File: src/rtl/serial_arith_pkg.sv
// Shared types and defaults for the bit-serial arithmetic datapath blocks.
package serial_arith_pkg;

    typedef enum logic [1:0] {
        IDLE  = 2'd0,
        SHIFT = 2'd1,
        DONE  = 2'd2
    } state_t;

    localparam int SER_W = 8;

endpackage

File: src/rtl/serial_sub_cell.sv
// Combinational one-bit full subtractor: d = x - y - bin, bout is the borrow out.
module serial_sub_cell (
    input  logic x,
    input  logic y,
    input  logic bin,
    output logic d,
    output logic bout
);

    assign d    = x ^ y ^ bin;
    assign bout = (~x & y) | (~(x ^ y) & bin);

endmodule

File: src/rtl/serial_subtractor.sv
// Bit-serial two's-complement subtractor (diff = a - b), LSB first, one bit per clock.
// Optional signed-overflow output enabled by defining SERIAL_SUB_OVF_EN.
module serial_subtractor
    import serial_arith_pkg::*;
#(
    parameter int W = SER_W
) (
    input  logic         clk,
    input  logic         rst_n,
    input  logic         start,
    input  logic [W-1:0] a,
    input  logic [W-1:0] b,
    output logic         busy,
    output logic         done,
    output logic [W-1:0] diff,
    output logic         borrow
`ifdef SERIAL_SUB_OVF_EN
    ,
    output logic         ovf
`endif
);

    localparam int               CNT_W = $clog2(W + 1);
    localparam logic [CNT_W-1:0] LAST  = CNT_W'(W - 1);

    state_t             state_q, state_d;
    logic [W-1:0]       sr_a_q, sr_a_d;
    logic [W-1:0]       sr_b_q, sr_b_d;
    logic               bw_q, bw_d;
    logic [CNT_W-1:0]   cnt_q, cnt_d;
    logic [W-1:0]       diff_q, diff_d;
    logic               borrow_q, borrow_d;
`ifdef SERIAL_SUB_OVF_EN
    logic               a_msb_q, a_msb_d;
    logic               b_msb_q, b_msb_d;
    logic               ovf_q, ovf_d;
`endif

    logic               bit_d;
    logic               bit_bo;
    logic [W-1:0]       sr_a_sh;
    logic [W-1:0]       sr_b_sh;

    serial_sub_cell u_cell (
        .x    (sr_a_q[0]),
        .y    (sr_b_q[0]),
        .bin  (bw_q),
        .d    (bit_d),
        .bout (bit_bo)
    );

    // Difference bits enter at the MSB so sr_a holds the full result after W shifts.
    if (W == 1) begin : g_w1
        assign sr_a_sh = bit_d;
        assign sr_b_sh = 1'b0;
    end else begin : g_wn
        assign sr_a_sh = {bit_d, sr_a_q[W-1:1]};
        assign sr_b_sh = {1'b0, sr_b_q[W-1:1]};
    end

    // Handshake: start is sampled only in IDLE; busy covers SHIFT and DONE;
    // done is a single-cycle pulse in DONE, with diff/borrow valid from then on.
    always_comb begin
        state_d  = state_q;
        sr_a_d   = sr_a_q;
        sr_b_d   = sr_b_q;
        bw_d     = bw_q;
        cnt_d    = cnt_q;
        diff_d   = diff_q;
        borrow_d = borrow_q;
`ifdef SERIAL_SUB_OVF_EN
        a_msb_d  = a_msb_q;
        b_msb_d  = b_msb_q;
        ovf_d    = ovf_q;
`endif
        case (state_q)
            IDLE: begin
                if (start) begin
                    state_d = SHIFT;
                    sr_a_d  = a;
                    sr_b_d  = b;
                    bw_d    = 1'b0;
                    cnt_d   = '0;
`ifdef SERIAL_SUB_OVF_EN
                    a_msb_d = a[W-1];
                    b_msb_d = b[W-1];
`endif
                end
            end
            SHIFT: begin
                sr_a_d = sr_a_sh;
                sr_b_d = sr_b_sh;
                bw_d   = bit_bo;
                cnt_d  = cnt_q + 1'b1;
                if (cnt_q == LAST) begin
                    state_d  = DONE;
                    diff_d   = sr_a_sh;
                    borrow_d = bit_bo;
`ifdef SERIAL_SUB_OVF_EN
                    ovf_d    = (a_msb_q ^ b_msb_q) & (bit_d ^ a_msb_q);
`endif
                end
            end
            DONE:    state_d = IDLE;
            default: state_d = IDLE;
        endcase
    end

    always_ff @(posedge clk or negedge rst_n) begin
        if (!rst_n) begin
            state_q  <= IDLE;
            sr_a_q   <= '0;
            sr_b_q   <= '0;
            bw_q     <= 1'b0;
            cnt_q    <= '0;
            diff_q   <= '0;
            borrow_q <= 1'b0;
`ifdef SERIAL_SUB_OVF_EN
            a_msb_q  <= 1'b0;
            b_msb_q  <= 1'b0;
            ovf_q    <= 1'b0;
`endif
        end else begin
            state_q  <= state_d;
            sr_a_q   <= sr_a_d;
            sr_b_q   <= sr_b_d;
            bw_q     <= bw_d;
            cnt_q    <= cnt_d;
            diff_q   <= diff_d;
            borrow_q <= borrow_d;
`ifdef SERIAL_SUB_OVF_EN
            a_msb_q  <= a_msb_d;
            b_msb_q  <= b_msb_d;
            ovf_q    <= ovf_d;
`endif
        end
    end

    assign busy   = (state_q != IDLE);
    assign done   = (state_q == DONE);
    assign diff   = diff_q;
    assign borrow = borrow_q;
`ifdef SERIAL_SUB_OVF_EN
    assign ovf    = ovf_q;
`endif

endmodule

File: config.mk
export PLATFORM = asap7
export DESIGN_NAME = serial_subtractor
export DESIGN_NICKNAME = d
export VERILOG_FILES = /design/src/rtl/serial_arith_pkg.sv /design/src/rtl/serial_sub_cell.sv /design/src/rtl/serial_subtractor.sv
export SDC_FILE = /design/constraint.sdc
export NUM_CORES = 1
export LEC_CHECK = 0
export ABC_AREA = 0
export CAP_MARGIN = 20
export CORE_MARGIN = 1
export CORE_UTILIZATION = 46
export CORNER = BC
export DETAILED_ROUTE_END_ITERATION = 16
export DONT_BUFFER_PORTS = 1
export GPL_TIMING_DRIVEN = 0
export PLACE_DENSITY_LB_ADDON = 0.1
export SLEW_MARGIN = 20
export SYNTH_ARGS = -nofsm -noshare
export SYNTH_HDL_FRONTEND = slang
export SYNTH_SLANG_ARGS = --single-unit
File: constraint.sdc
# times in ps, capacitances in fF
create_clock -name clk -period 240 [get_ports clk]
set_input_delay 48 -clock clk [delete_from_list [all_inputs] [get_ports clk]]
set_output_delay 48 -clock clk [all_outputs]
set_load 1 [all_outputs]
==> results.sh, run 1 <==
export IMPL_cts_buffer_depth=2
export IMPL_yosysTopAreaCell="DFFASRHQNx1"
export IMPL_finalSetupTns_ps=0
export IMPL_drc=0
export IMPL_dp_cells=250
export IMPL_yosys_warnings=1
export IMPL_end_kind="output pin"
export IMPL_synth_top_area_frac=0.5039
export IMPL_finalClockSkew_ps=3.305
export IMPL_nFillCells=278
export IMPL_clk_latency_ps=38
export IMPL_avgSynthCellArea_um2=0.1441
export IMPL_ys_async_sr_fraction=1.000
export IMPL_hold_violations=0
export IMPL_grt_setup_unrepaired="false"
export IMPL_track_usage=0.06535
export IMPL_root_buffer="BUFx2"
export IMPL_path_max_fanout=10
export IMPL_arrival_ps=157
export IMPL_antenna_cells=0
export IMPL_cp_required_ps=192
export IMPL_die_x_um=9.233
export IMPL_synthTopCellsByCount="DFFASRHQNx1, INVx1, AOI21x1"
export IMPL_status="finished clean"
export IMPL_tightestPinTransition_ps=106.8
export IMPL_whs_path_depth=3
export IMPL_syn_cell_area_um2=24.07
export IMPL_ioPinCount=30
export IMPL_core_um2=50.42
export IMPL_rows=26
export IMPL_gp_congestion=0.4984
export IMPL_fin_nets=226
export IMPL_dp_hpwl_um=317.1
export IMPL_rr_worst_depth=5
export IMPL_finalSetupViolCount=0
export IMPL_seq_area_um2=12.13
export IMPL_ys_flop_type="DFFASRHQNx1"
export IMPL_dieArea_um2=85.25
export IMPL_grt_pass1_vias=1558
export IMPL_cts_made_buffers=5
export IMPL_wl_per_cell_um=1.683
export IMPL_ys_top_cells_by_area="DFFASRHQNx1, AOI21x1, OA211x2, OR3x1, INVx1"
export IMPL_overflow=0
export IMPL_multi_input_area_um2=9.637
export IMPL_grt_max_degree=33
export IMPL_ant_nets=0
export IMPL_slew_headroom=0.6664
export IMPL_synth_most_common_cell="DFFASRHQNx1"
export IMPL_reg2reg_slack_ps=52
export IMPL_fin_crit_ps=205.2
export IMPL_ys_seq_area_frac=0.5039
export IMPL_drive_above_1_share=0.2609
export IMPL_wl_um=436
export IMPL_cts_sinks=32
export IMPL_rr_endpoint="cnt_q[3]"
export IMPL_ys_seq_elements=32
export IMPL_port_buffer_count=0
export IMPL_post_cts_repair_setup_buffers=0
export IMPL_final_cells=259
export IMPL_vias=1604
export IMPL_slew_viol_final=0
export IMPL_area_delta_synth_final_pct=15.50
export IMPL_hp_class="in -> reg"
export IMPL_synth_distinct_cells=26
export IMPL_viasPerCell=6.193
export IMPL_fmax_ghz=4.873
export IMPL_grt_pass1_wl_um=705
export IMPL_die_h_um=9.233
export IMPL_p_per_area_nw_per_um2=42460
export IMPL_tritoncts="built"
export IMPL_drv_cap=0
export IMPL_vdd_drop_max_mv=6.077
export IMPL_start_kind="flip-flop"
export IMPL_whs_endpoint="sr_b_q[6]"
export IMPL_fin_crit_sh=0.8551
export IMPL_power_leakage_nw=12.46
export IMPL_clkSlewWorstSetupHoldPaths_ps=23
export IMPL_initialDrtViolationCount=30
export IMPL_synthCells=167
export IMPL_firstDrtPassIters=2
export IMPL_regToRegStartpoint="cnt_q[0]"
export IMPL_initial_core_util=0.4774
export IMPL_worstHoldStart="b[6]"
export IMPL_critPathKind="reg -> out"
export IMPL_htreeDepth=2
==> flip-flops by register name, indices dropped and copies added, names as in the netlist <==
signal	count
bw_q	1
borrow	1
sr_b_q	8
state_q	2
cnt_q	4
sr_a_q	8
diff	8
==> worst max-delay path by stage <==
stage,startpoint,to,cells after the start
2_1_floorplan,cnt_q[0],cnt_q[3],5
3_3_place_gp,cnt_q[0],cnt_q[3],5
3_5_place_dp,cnt_q[0],cnt_q[3],5
4_1_cts,state_q[1],done,4
5_1_grt,state_q[1],done,4
6_report,state_q[1],done,4
==> placed cells by master, fill, tap and decap left out, types with 4 or more instances in the layout <==
master and instances:
AND2x2 12, AO21x1 6, AOI21x1 22, BUFx2 10
DFFASRHQNx1 32, INVx1 31, OA211x2 15, OA21x2 4
OR3x1 16, TIEHIx1 32
==> final cells by class <==
type	instances	area share
buffer	8	0.02517
clock buffer	7	0.02569
clock inverter	1	0.002622
inverter	34	0.05611
multi-input combinational	92	0.3466
sequential	32	0.4363
tap	52	0.05454
tie	32	0.05034
timing repair buffer	1	0.002622
==> cell families (layout without fill, tap and decap cells) <==
kind of cell / after synthesis / in the layout / synth area share
AOI/OAI and AO/OA: 52 / 52 / 0.2435
adders and majority gates: 1 / 1 / 0.008480
buffers and inverters: 42 / 51 / 0.09388
DFF: 32 / 32 / 0.5039
other: 1 / 32 / 0.001817
and+or+nand+nor: 39 / 39 / 0.1484
==> timing repair <==
action | in CTS | in global routing
hold buffers | 1 | 0
gates resized for setup | 0 | 0
endpoints found under the hold margin | 32 | 0
==> metal layers <==
layer / vias to the layer above / wire length [um] / share of wire / GRT usage
M7: - / 0 / 0 / 0
M6: 0 / 0 / 0 / 0
M5: 0 / 22 / 0.050 / 0.02782
M4: 22 / 35 / 0.080 / 0.02663
M3: 81 / 215 / 0.49 / 0.1277
M2: 906 / 163 / 0.37 / 0.1386
M1: 595 / - / - / -
==> through the flow <==
stage	instance area [um^2]	power (mW)	hold WS, ps	util	worst slack [ps]
after detailed placement	26.94	1.049	31.72	0.5344	54.87
after global routing	27.80	1.225	21.46	0.5515	28.69
final	27.80	1.181	22.12	0.5515	34.77
after floorplan	25.43	0.9918	31.10	-	61.63
after global placement	26.94	1.038	31.84	0.5344	56.22
after CTS	27.80	1.187	21.80	0.5515	34.01
==> worst max-delay path: stages (launching register included) <==
cell         delay, ps
DFFASRHQNx1         42
BUFx3               22
INVx3               14
BUFx3               22
AND2x2              19
==> power breakdown <==
part	switching, mW	internal (mW)
sequential	0.0919	0.352
combinational	0.286	0.314
clock	0.0700	0.0675
No activity file was read; power rests on OpenSTA's default activity.
==> inputs of run 2 (changes only) <==
CAP_MARGIN = default   (was 20)
CORE_ASPECT_RATIO = 0.8   (was default)
CTS_BUF_LIST = BUFx8_ASAP7_75t_R   (was default)
==> results.sh, run 2 (synthesis results as in run 1) <==
export IMPL_dieArea_um2=85.44
export IMPL_ioPinCount=30
export IMPL_finalSetupViolCount=0
export IMPL_port_buffer_count=0
export IMPL_wl_um=434
export IMPL_viasPerCell=6.245
export IMPL_track_usage=0.06913
export IMPL_seq_area_um2=12.13
export IMPL_fmax_ghz=4.977
export IMPL_drc=0
export IMPL_layout_common_cells="INVx1, DFFASRHQNx1, TIEHIx1"
export IMPL_end_kind="output pin"
export IMPL_vias=1580
export IMPL_htreeDepth=2
export IMPL_max_stage_delay_ps=39
export IMPL_path_max_fanout=10
export IMPL_arrival_ps=153
export IMPL_crit_chain="BUFx3 -> INVx3 -> BUFx3 -> AND2x2"
export IMPL_finalSetupTns_ps=0
export IMPL_dp_hpwl_um=319.7
export IMPL_power_leakage_nw=12.83
export IMPL_status="finished clean"
export IMPL_p_per_area_nw_per_um2=44020
export IMPL_cts_sinks=32
export IMPL_cp_required_ps=192
export IMPL_worst_path_buf_inv=3
export IMPL_cts_buffer_depth=2
export IMPL_fin_crit_ps=200.9
export IMPL_ant_nets=0
export IMPL_vdd_drop_max_mv=12.49
export IMPL_grt_setup_unrepaired="false"
export IMPL_start_kind="flip-flop"
export IMPL_overflow=0
export IMPL_finalClockSkew_ps=1.215
export IMPL_core_um2=49.97
export IMPL_cts_made_buffers=5
export IMPL_tritoncts="built"
export IMPL_fin_crit_sh=0.8372
export IMPL_holdWs_ps=27.18
export IMPL_die_h_um=8.470
export IMPL_grt_pass1_vias=1594
export IMPL_rows=23
export IMPL_critPathKind="reg -> out"
export IMPL_hold_violations=0
export IMPL_wl_per_cell_um=1.715
export IMPL_cp_slowest_cell="DFFASRHQNx1"
export IMPL_grt_max_degree=33
export IMPL_layout_commonest_cell="INVx1"
export IMPL_firstDrtPassIters=3
export IMPL_gp_congestion=0.5252
export IMPL_drv_cap=0
export IMPL_crit_family="buffers and inverters"
export IMPL_initialDrtViolationCount=45
export IMPL_clk_latency_ps=35
export IMPL_tightestPinTransition_ps=101.2
export IMPL_slew_viol_final=0
export IMPL_drive_above_1_share=0.2512
export IMPL_root_buffer="BUFx8"
export IMPL_multi_input_area_um2=9.637
export IMPL_antenna_cells=0
export IMPL_die_x_um=10.09
export IMPL_clkSlewWorstSetupHoldPaths_ps=11
export IMPL_fin_nets=226
export IMPL_hp_class="in -> reg"
export IMPL_grt_pass1_wl_um=735
export IMPL_cpMostUsedCell="BUFx3"
export IMPL_slew_headroom=0.6839
export IMPL_nFillCells=281
export IMPL_area_delta_synth_final_pct=16.23
export IMPL_initial_core_util=0.4818
==> run 2: changes by cell type in the layout (fill, tap and decap cells not counted), sizes merged <==
cell	delta
INV	+1
BUF	-1
==> run 2: area by class of cell <==
class	instances	share of cell area
Inverter	34	0.05576
Clock inverter	2	0.003127
Clock buffer	6	0.03752
Buffer	8	0.02501
Multi-Input combinational cell	92	0.3445
Tie cell	32	0.05003
Timing Repair Buffer	1	0.002606
Tap cell	46	0.04794
Sequential cell	32	0.4336
==> run 2: worst paths after layout <==
| kind | from | to | slack, ps | depth (start not counted) |
|---|---|---|---|---|
| worst max-delay path | state_q[1] | done | 39 | 4 |
| worst min-delay path | b[5] | sr_b_q[5] | 27 | 3 |
| worst max register to register | cnt_q[0] | cnt_q[3] | 54 | 5 |
| worst min register to register | bw_q | bw_q | 39 | 1 |
| max in group asynchronous | rst_n | cnt_q[0] | 192 | 1 |
| min in group asynchronous | rst_n | diff[4] | 31 | 1 |
==> run 2: what timing repair did <==
| item | 4_1_cts | 5_1_grt |
|---|---|---|
| endpoints found under the hold margin | 32 | 0 |
| setup buffers | 0 | 0 |
| resized for setup | 0 | 0 |
| hold buffers | 1 | 0 |
==> run 2: stage by stage <==
stage / cell area (um^2) / utilization / worst slack [ps] / total power [mW] / std cells
5_1_grt: 27.98 / 0.5600 / 34.23 / 1.281 / 253
3_3_place_gp: 26.77 / 0.5357 / 56.61 / 1.039 / 244
2_1_floorplan: 25.43 / - / 61.63 / 0.9918 / 198
3_5_place_dp: 26.77 / 0.5357 / 55.65 / 1.049 / 244
4_1_cts: 27.98 / 0.5600 / 38.91 / 1.239 / 253
6_report: 27.98 / 0.5600 / 39.08 / 1.232 / 253
==> run 2: worst reg2reg max path: stages (launching register included) <==
cell	delay [ps]
DFFASRHQNx1	55
OR3x1	29
OR4x2	37
BUFx6f	18
OA211x2	28
INVx2	6
==> run 2: routing by layer <==
| layer | vias up | track usage | routed length, um |
|---|---|---|---|
| M3 | 81 | 0.1307 | 210 |
| M2 | 873 | 0.1576 | 167 |
| M5 | 0 | 0.02649 | 23 |
| M1 | 595 | - | - |
| M6 | 0 | 0 | 0 |
| M7 | - | 0 | 0 |
| M4 | 31 | 0.02525 | 33 |
==> run 2: power breakdown <==
group          switching [mW]  internal [mW]  leakage [nW]
Combinational           0.288          0.314          8.15
Sequential             0.0919          0.354          3.74
Clock                  0.0692          0.115         0.946
==> inputs of run 3 (changes only) <==
clock period = 190 ps   (was 240 ps; I/O delays follow)
==> results.sh, run 3 (synthesis results as in run 1) <==
export IMPL_whs_endpoint="sr_b_q[5]"
export IMPL_finalSetupTns_ps=0
export IMPL_rr_endpoint="cnt_q[3]"
export IMPL_grt_pass1_vias=1594
export IMPL_start_kind="flip-flop"
export IMPL_fin_crit_sh=0.9833
export IMPL_port_buffer_count=0
export IMPL_reg2reg_slack_ps=3
export IMPL_htreeDepth=2
export IMPL_vias=1612
export IMPL_layout_common_cells="INVx1, DFFASRHQNx1, TIEHIx1"
export IMPL_cp_required_ps=212
export IMPL_hold_violations=0
export IMPL_clkSlewWorstSetupHoldPaths_ps=10
export IMPL_wl_m2_um=163
export IMPL_fin_nets=226
export IMPL_fmax_ghz=5.353
export IMPL_viasPerCell=6.372
export IMPL_die_h_um=8.470
export IMPL_final_cells=253
export IMPL_critPathKind="reg -> reg"
export IMPL_initialDrtViolationCount=46
export IMPL_path_max_fanout=10
export IMPL_power_leakage_nw=13.01
export IMPL_ant_nets=0
export IMPL_root_buffer="BUFx8"
export IMPL_die_x_um=10.09
export IMPL_finalSetupViolCount=0
export IMPL_clk_latency_ps=35
export IMPL_gp_congestion=0.5252
export IMPL_post_cts_repair_setup_buffers=0
export IMPL_rr_worst_depth=5
export IMPL_drive_above_1_share=0.2512
export IMPL_ioPinCount=30
export IMPL_finalClockSkew_ps=1.320
export IMPL_initial_core_util=0.4818
export IMPL_cts_sinks=32
export IMPL_status="finished clean"
export IMPL_rows=23
export IMPL_grt_setup_unrepaired="false"
export IMPL_worstHoldStart="b[5]"
export IMPL_regToRegStartpoint="cnt_q[0]"
export IMPL_cts_made_buffers=5
export IMPL_slew_viol_final=0
export IMPL_antenna_cells=0
export IMPL_drc=0
export IMPL_m3_length_um=210
export IMPL_grt_pass1_wl_um=735
export IMPL_slew_headroom=0.6855
export IMPL_dieArea_um2=85.44
export IMPL_dp_hpwl_um=319.7
export IMPL_track_usage=0.06913
export IMPL_layout_commonest_cell="INVx1"
export IMPL_wl_per_cell_um=1.711
export IMPL_end_kind="flip-flop"
export IMPL_whs_path_depth=3
export IMPL_overflow=0
export IMPL_dp_cells=244
export IMPL_drv_cap=0
export IMPL_grt_max_degree=33
export IMPL_p_per_area_nw_per_um2=55500
export IMPL_wl_um=433
export IMPL_tritoncts="built"
export IMPL_fin_crit_ps=186.8
export IMPL_dr_wl_m4_um=37
export IMPL_vdd_drop_max_mv=15.86
export IMPL_arrival_ps=208
export IMPL_cts_buffer_depth=2
export IMPL_core_um2=49.97
export IMPL_area_delta_synth_final_pct=16.59
export IMPL_firstDrtPassIters=3
export IMPL_p_total_mw=1.558
export IMPL_tightestPinTransition_ps=100.7
export IMPL_hp_class="in -> reg"
==> run 3: critical path: stages (launching register included) <==
cell	delay [ps]
DFFASRHQNx1	56
OR3x1	29
OR4x2	37
BUFx6f	18
OA211x2	28
INVx2	6
==> run 3: where the power goes <==
part           switching (mW)  total (mW)  internal (mW)
Clock                  0.0874       0.232          0.145
Combinational           0.363       0.761          0.398
Sequential              0.117       0.564          0.448
==> run 3: repair_timing <==
| item | in CTS | in global routing |
|---|---|---|
| endpoints found under the hold margin | 32 | 0 |
| gates resized for setup | 1 | 2 |
| setup endpoints to repair | 1 | 1 |
| hold buffers | 1 | 0 |
==> run 3: worst max path at each step <==
stage	from	to
finish	cnt_q[0]	cnt_q[3]
global route	state_q[1]	done
CTS	state_q[1]	done
detailed placement	cnt_q[2]	cnt_q[3]
global placement	cnt_q[0]	cnt_q[3]
floorplan	cnt_q[0]	cnt_q[3]
==> run 3: through the flow <==
step / setup slack (ps) / area, um^2 / hold WS (ps) / util
6_report: 3.175 / 28.07 / 17.26 / 0.5617
5_1_grt: 0.8510 / 28.07 / 16.89 / 0.5617
3_5_place_dp: 5.654 / 26.77 / 21.77 / 0.5357
4_1_cts: 0.2558 / 28.01 / 17.19 / 0.5605
2_1_floorplan: 11.63 / 25.43 / 21.10 / -
3_3_place_gp: 6.606 / 26.77 / 21.87 / 0.5357
==> run 3: cell type report <==
| cell class | instances | area [um^2] |
|---|---|---|
| clock inverter | 2 | 0.08748 |
| sequential | 32 | 12.13 |
| tie | 32 | 1.400 |
| multi-input combinational | 92 | 9.637 |
| clock buffer | 6 | 1.050 |
| buffer | 8 | 0.7873 |
| fill | 280 | 21.90 |
| timing repair buffer | 1 | 0.07290 |
| tap | 46 | 1.341 |
| inverter | 34 | 1.560 |
==> run 3: layer usage <==
layer,vias up,share of wire,GRT usage
M1,595,-,-
M2,887,0.38,0.1576
M3,101,0.48,0.1307
M4,29,0.085,0.02525
M5,0,0.048,0.02649
M6,0,0,0
M7,-,0,0
